[src/rtl/lsu_pkg.sv]
// Shared types and op-decode helpers for the load/store unit.
// Op encodings match the req_op port bit-for-bit.
package lsu_pkg;

   localparam int WORD_W = 32;

   typedef enum logic [2:0] {
      OP_LB  = 3'd0,
      OP_LBU = 3'd1,
      OP_LH  = 3'd2,
      OP_LHU = 3'd3,
      OP_LW  = 3'd4,
      OP_SB  = 3'd5,
      OP_SH  = 3'd6,
      OP_SW  = 3'd7
   } mem_op_t;

   typedef enum logic [1:0] {IDLE, RD, WR, DONE} lsu_state_t;

   typedef enum logic [1:0] {SZ_BYTE, SZ_HALF, SZ_WORD} acc_size_t;

   function automatic logic is_load(mem_op_t op);
      return (op == OP_LB) || (op == OP_LBU) || (op == OP_LH) ||
             (op == OP_LHU) || (op == OP_LW);
   endfunction

   function automatic logic is_store(mem_op_t op);
      return (op == OP_SB) || (op == OP_SH) || (op == OP_SW);
   endfunction

   function automatic acc_size_t access_size(mem_op_t op);
      case (op)
         OP_LB, OP_LBU, OP_SB: return SZ_BYTE;
         OP_LH, OP_LHU, OP_SH: return SZ_HALF;
         default:              return SZ_WORD;
      endcase
   endfunction

   function automatic logic misaligned(mem_op_t op, logic [1:0] off);
      case (access_size(op))
         SZ_HALF: return off[0];
         SZ_WORD: return |off;
         default: return 1'b0;
      endcase
   endfunction

endpackage

[src/rtl/lsu_lane_align.sv]
// Big-endian lane extraction for loads and lane merge for sub-word stores.
// Purely combinational; offset 0 is the most significant byte.
module lsu_lane_align
   import lsu_pkg::*;
(
   input  mem_op_t            op_i,
   input  logic [1:0]         off_i,
   input  logic [WORD_W-1:0]  word_i,
   input  logic [WORD_W-1:0]  wdata_i,
   output logic [WORD_W-1:0]  load_o,
   output logic [WORD_W-1:0]  store_o
);

   // Byte k sits at bit 8*(3-k); ~off equals 3-off for a 2-bit offset.
   logic [4:0]  sh;
   logic [7:0]  byte_v;
   logic [15:0] half_v;

   assign sh     = {~off_i, 3'b000};
   assign byte_v = 8'(word_i >> sh);
   assign half_v = off_i[1] ? word_i[15:0] : word_i[31:16];

   always_comb begin
      load_o = word_i;
      case (op_i)
         OP_LB:   load_o = {{24{byte_v[7]}}, byte_v};
         OP_LBU:  load_o = {24'h0, byte_v};
         OP_LH:   load_o = {{16{half_v[15]}}, half_v};
         OP_LHU:  load_o = {16'h0, half_v};
         default: load_o = word_i;
      endcase
   end

   always_comb begin
      store_o = wdata_i;
      case (op_i)
         OP_SB:   store_o = (word_i & ~(32'h0000_00FF << sh)) |
                            ({24'h0, wdata_i[7:0]} << sh);
         OP_SH:   store_o = off_i[1] ? {word_i[31:16], wdata_i[15:0]}
                                     : {wdata_i[15:0], word_i[15:0]};
         default: store_o = wdata_i;
      endcase
   end

endmodule

[src/rtl/load_store_unit.sv]
// CPU load/store front end for a word-addressed memory with combinational read.
// Sub-word stores are done as read-modify-write through the RD and WR states.
module load_store_unit
   import lsu_pkg::*;
#(
   parameter int ADDR_W = 32,
   parameter int DATA_W = 32
) (
   input  logic              clk,
   input  logic              reset,
   input  logic              req_valid,
   input  logic [2:0]        req_op,
   input  logic [ADDR_W-1:0] req_addr,
   input  logic [DATA_W-1:0] req_wdata,
   output logic              ready,
   output logic              done,
   output logic [DATA_W-1:0] rdata,
   output logic              addr_err,
   output logic [ADDR_W-1:0] mem_address,
   output logic [DATA_W-1:0] mem_writedata,
   output logic              mem_read,
   output logic              mem_write,
   input  logic [DATA_W-1:0] mem_readdata
);

   lsu_state_t        state_q, state_d;
   mem_op_t           op_q, op_d;
   logic [ADDR_W-1:0] addr_q, addr_d;
   logic [DATA_W-1:0] word_q, word_d;
   logic [DATA_W-1:0] rdata_q, rdata_d;
   logic              err_q, err_d;

   mem_op_t           req_op_e;
   logic              req_bad;
   logic [DATA_W-1:0] load_val, store_val;

   assign req_op_e = mem_op_t'(req_op);
   assign req_bad  = misaligned(req_op_e, req_addr[1:0]);

   // word_q holds the store data until RD overwrites it with the merged word.
   lsu_lane_align u_align (
      .op_i    (op_q),
      .off_i   (addr_q[1:0]),
      .word_i  (mem_readdata),
      .wdata_i (word_q),
      .load_o  (load_val),
      .store_o (store_val)
   );

   always_ff @(posedge clk or posedge reset) begin
      if (reset) state_q <= IDLE;
      else       state_q <= state_d;
   end

   always_comb begin
      state_d = state_q;
      case (state_q)
         IDLE: if (req_valid) begin
            if (req_bad)                 state_d = DONE;
            else if (req_op_e == OP_SW)  state_d = WR;
            else                         state_d = RD;
         end
         RD:      state_d = is_load(op_q) ? DONE : WR;
         WR:      state_d = DONE;
         default: state_d = IDLE;
      endcase
   end

   always_comb begin
      ready    = (state_q == IDLE);
      done     = (state_q == DONE);
      mem_read = (state_q == RD);
      mem_write= (state_q == WR);
      addr_err = (state_q == DONE) && err_q;
   end

   always_comb begin
      op_d    = op_q;
      addr_d  = addr_q;
      word_d  = word_q;
      rdata_d = rdata_q;
      err_d   = err_q;
      if (state_q == IDLE && req_valid) begin
         op_d   = req_op_e;
         addr_d = req_addr;
         word_d = req_wdata;
         err_d  = req_bad;
      end else if (state_q == RD) begin
         if (is_load(op_q)) rdata_d = load_val;
         else               word_d  = store_val;
      end
   end

   always_ff @(posedge clk or posedge reset) begin
      if (reset) begin
         op_q    <= OP_LB;
         addr_q  <= '0;
         word_q  <= '0;
         rdata_q <= '0;
         err_q   <= 1'b0;
      end else begin
         op_q    <= op_d;
         addr_q  <= addr_d;
         word_q  <= word_d;
         rdata_q <= rdata_d;
         err_q   <= err_d;
      end
   end

   assign rdata         = rdata_q;
   assign mem_address   = {addr_q[ADDR_W-1:2], 2'b00};
   assign mem_writedata = word_q;

endmodule

[config.mk]
export PLATFORM = asap7
export DESIGN_NAME = load_store_unit
export DESIGN_NICKNAME = d
export VERILOG_FILES = /design/src/rtl/lsu_pkg.sv /design/src/rtl/lsu_lane_align.sv /design/src/rtl/load_store_unit.sv
export SDC_FILE = /design/constraint.sdc
export NUM_CORES = 1
export LEC_CHECK = 0
export BUFFER_PORTS_ARGS = -buffer_cell BUFx2_ASAP7_75t_R
export CAP_MARGIN = 20
export CORE_MARGIN = 2.5
export CORE_UTILIZATION = 46
export CORNER = TC
export CTS_BUF_LIST = BUFx8_ASAP7_75t_R BUFx16f_ASAP7_75t_R
export DETAILED_ROUTE_END_ITERATION = 16
export PLACE_DENSITY = 0.8
export SYNTH_ARGS = -nofsm -noshare
export SYNTH_HDL_FRONTEND = slang
export SYNTH_SLANG_ARGS = --single-unit
[constraint.sdc]
# times in ps, capacitances in fF
create_clock -name clk -period 440 [get_ports clk]
set_clock_uncertainty 20 [all_clocks]
set_input_delay 88 -clock clk [delete_from_list [all_inputs] [get_ports clk]]
set_output_delay 88 -clock clk [all_outputs]
set_load 1 [all_outputs]
==> impl_metrics.yaml <==
cts:
  path_clk_slew_ps: 19
  numCtsBuffers: 9
  clkLatencyLatePin_ps: 55
  cts-hold-fix-buffers: 0
  post_cts_resize_count: 0
  postCtsSetupBuffers: 0
  cts_max_level: 3
  cts.sinks: 102
  cts_root_buf: "BUFx8"
  cts_buffer_depth: 2
  cts_tree: "done"
power:
  ir_drop_mv: 3.82
  p_leak_nw: 74.9
  power_density_mw_per_mm2: 15700
final_layout:
  drive_gt1_share_pct: 42.0
  design_area_um2: 110
  syn_to_final_growth_pct: 21.5
  nNetsFinal: 1024
  layout_commonest_cell: "BUFx2"
  n_antenna_cell: 0
  final_cell_mix: "BUFx2, INVx1, DFFASRHQNx1, TIEHIx1, OA21x2"
  final_cells: 1028
drt:
  wl_per_cell_um: 2.48
  wl_m4_um: 429
  viasPerCell: 6.87
  drt-total-wl_mm: 2.55
  dr.pass1.iters: 4
  first_iter_violations: 191
  route.detailed.drc: 0
  drt-m2-wl_um: 830
  antenna_left: 0
  dr_wl_m3_mm: 1.13
  vias: 7065
global_route:
  grt_util_all_layers_pct: 8.21
  grt_pass1_vias: 6503
  grt_pass1_wl_mm: 3.73
  overflow: 0
  grt_max_degree: 52
timing:
  setup_viol: 0
  slew-limit-headroom_pct: 45.1
  min_period_ps: 379
  timing.final.crit_share_pct: 86.1
  hold_viol_final: 0
  final-max-slew-violation-count: 0
  worst_pin_slew_ps: 176
  rsz0062_at_grt: "false"
  worst_slack_ps: 61.0
  setup_tns_ps: 0
  fmax_mhz: 2640
setup_path:
  worstSetupPathType: "reg -> reg"
  cp_data_required_time_ps: 465
  worst-path-max-fanout: 16
  rr_startpoint: "addr_q[1]"
  end_kind: "flop"
  r2r_setup_slack_ps: 61
  arrival_ps: 404
  startpoint_type: "flop"
  crit_path_start: "addr_q[1]"
logic_synthesis:
  syn_area_per_cell_um2: 0.135
  synth_seq_cells: 102
  yosysSeqAreaShare_pct: 42.9
  synthDistinctLibCells: 34
  synth_largest_area_cell: "DFFASRHQNx1"
  synth_cells: 670
  synth_warnings: 1
  syn_area_um2: 90.2
  ys_top_cells_by_area: "DFFASRHQNx1, OA21x2, INVx1, BUFx2, AOI22x1"
  synth_top_cell_area_share_pct: 42.9
place:
  placedInstanceArea_um2: 107
  pre_cts_slack_ps: 60.3
  hpwlAfterDp_mm: 2.05
  port-buffer-count: 200
  dp_cells: 1013
  gp_congestion: 0.582
floorplan:
  initial_core_util_pct: 47.0
  die_h_um: 19.0
  ios: 203
  dieArea_um2: 361
  core_area_um2: 192
  die_w_um: 19.0
  placementRows: 51
min_path:
  min_path_type: "in -> reg"
  hold_start: "req_wdata[18]"
flow_run:
  drv_cap: 0
status:
  status: "completed"
## through the flow
| step | total power [mW] | utilization (%) | hold slack [ps] |
|---|---|---|---|
| floorplan | 1.36 | - | 34.8 |
| global placement | 1.54 | 56.0 | 37.0 |
| detailed placement | 1.55 | 56.0 | 37.4 |
| CTS | 1.73 | 57.1 | 34.7 |
| global route | 1.79 | 57.1 | 34.1 |
| finish | 1.72 | 57.1 | 35.8 |
## state kept, by name, summed over array words and instances, names as in the netlist
name and cells:
addr_q 32, mem_writedata 32, rdata 32, op_q 3, state_q 2, err_q 1
## cell type report
cell class | instances | area (um^2)
fill | 1059 | 82.3
multi-input combinational | 363 | 39.6
sequential | 102 | 38.7
timing repair buffer | 214 | 16.0
inverter | 128 | 5.64
tie | 104 | 4.55
tap | 102 | 2.97
clock buffer | 11 | 1.92
clock inverter | 4 | 0.262
## synthesized netlist by cell type
| cell | instances |
|---|---|
| NAND2x2 | 1 |
| BUFx3 | 6 |
| OAI21x1 | 2 |
| AO21x1 | 39 |
| OAI22x1 | 1 |
| AND2x4 | 1 |
| AO221x1 | 18 |
| INVx1 | 127 |
| AND4x1 | 1 |
| OA211x2 | 28 |
| AO22x1 | 16 |
| XNOR2x1 | 1 |
| BUFx12f | 1 |
| OA21x2 | 77 |
| AO32x1 | 11 |
| INVx2 | 1 |
| OA31x2 | 1 |
| NAND2x1 | 33 |
| AOI22x1 | 26 |
| DFFASRHQNx1 | 102 |
| BUFx6f | 6 |
| OR2x2 | 36 |
| NOR3x1 | 2 |
| AOI21x1 | 19 |
| NOR2x1 | 2 |
| BUFx4f | 2 |
| AND3x1 | 10 |
| OR3x1 | 16 |
| TIEHIx1 | 1 |
| AND2x2 | 13 |
| AOI221x1 | 8 |
| NAND3x2 | 1 |
| TIELOx1 | 1 |
| BUFx2 | 60 |
## cells by family (layout without fill, tap and decap cells)
logic type / Yosys count / in the layout / synth area share (%)
buf+inv: 203 / 357 / 13.2
flops: 102 / 102 / 42.9
other cells: 2 / 104 / 0.0970
compound gates: 246 / 246 / 31.9
xor+xnor: 1 / 1 / 0.194
simple gates: 116 / 116 / 11.8
## per-layer routing
layer | track usage, % | share of wire [%]
M2 | 16.4 | 33
M3 | 15.3 | 44
M4 | 5.38 | 17
M5 | 3.49 | 6.2
M7 | 0 | 0
M6 | 0 | 0
## worst paths after layout
kind	end	cells past startpoint
worst max-delay path	rdata[16]	5
worst min-delay path	mem_writedata[18]	3
worst max register to register	rdata[16]	5
worst min register to register	rdata[24]	1
max in group asynchronous	rdata[4]	3
min in group asynchronous	addr_q[17]	2
## power breakdown
part           switching, mW  internal (mW)  leakage [nW]  total (mW)
combinational          0.477          0.466          53.2       0.943
clock                 0.0905         0.0879          2.88       0.178
sequential             0.102          0.494          18.9       0.596
## worst max-delay path, stage by stage (launching register included)
cell	delay, ps
DFFASRHQNx1	94
AND2x2	39
AO21x1	26
AO32x1	57
OAI21x1	94
AOI22x1	31
Note: power is estimated with default switching activity, not from simulation.
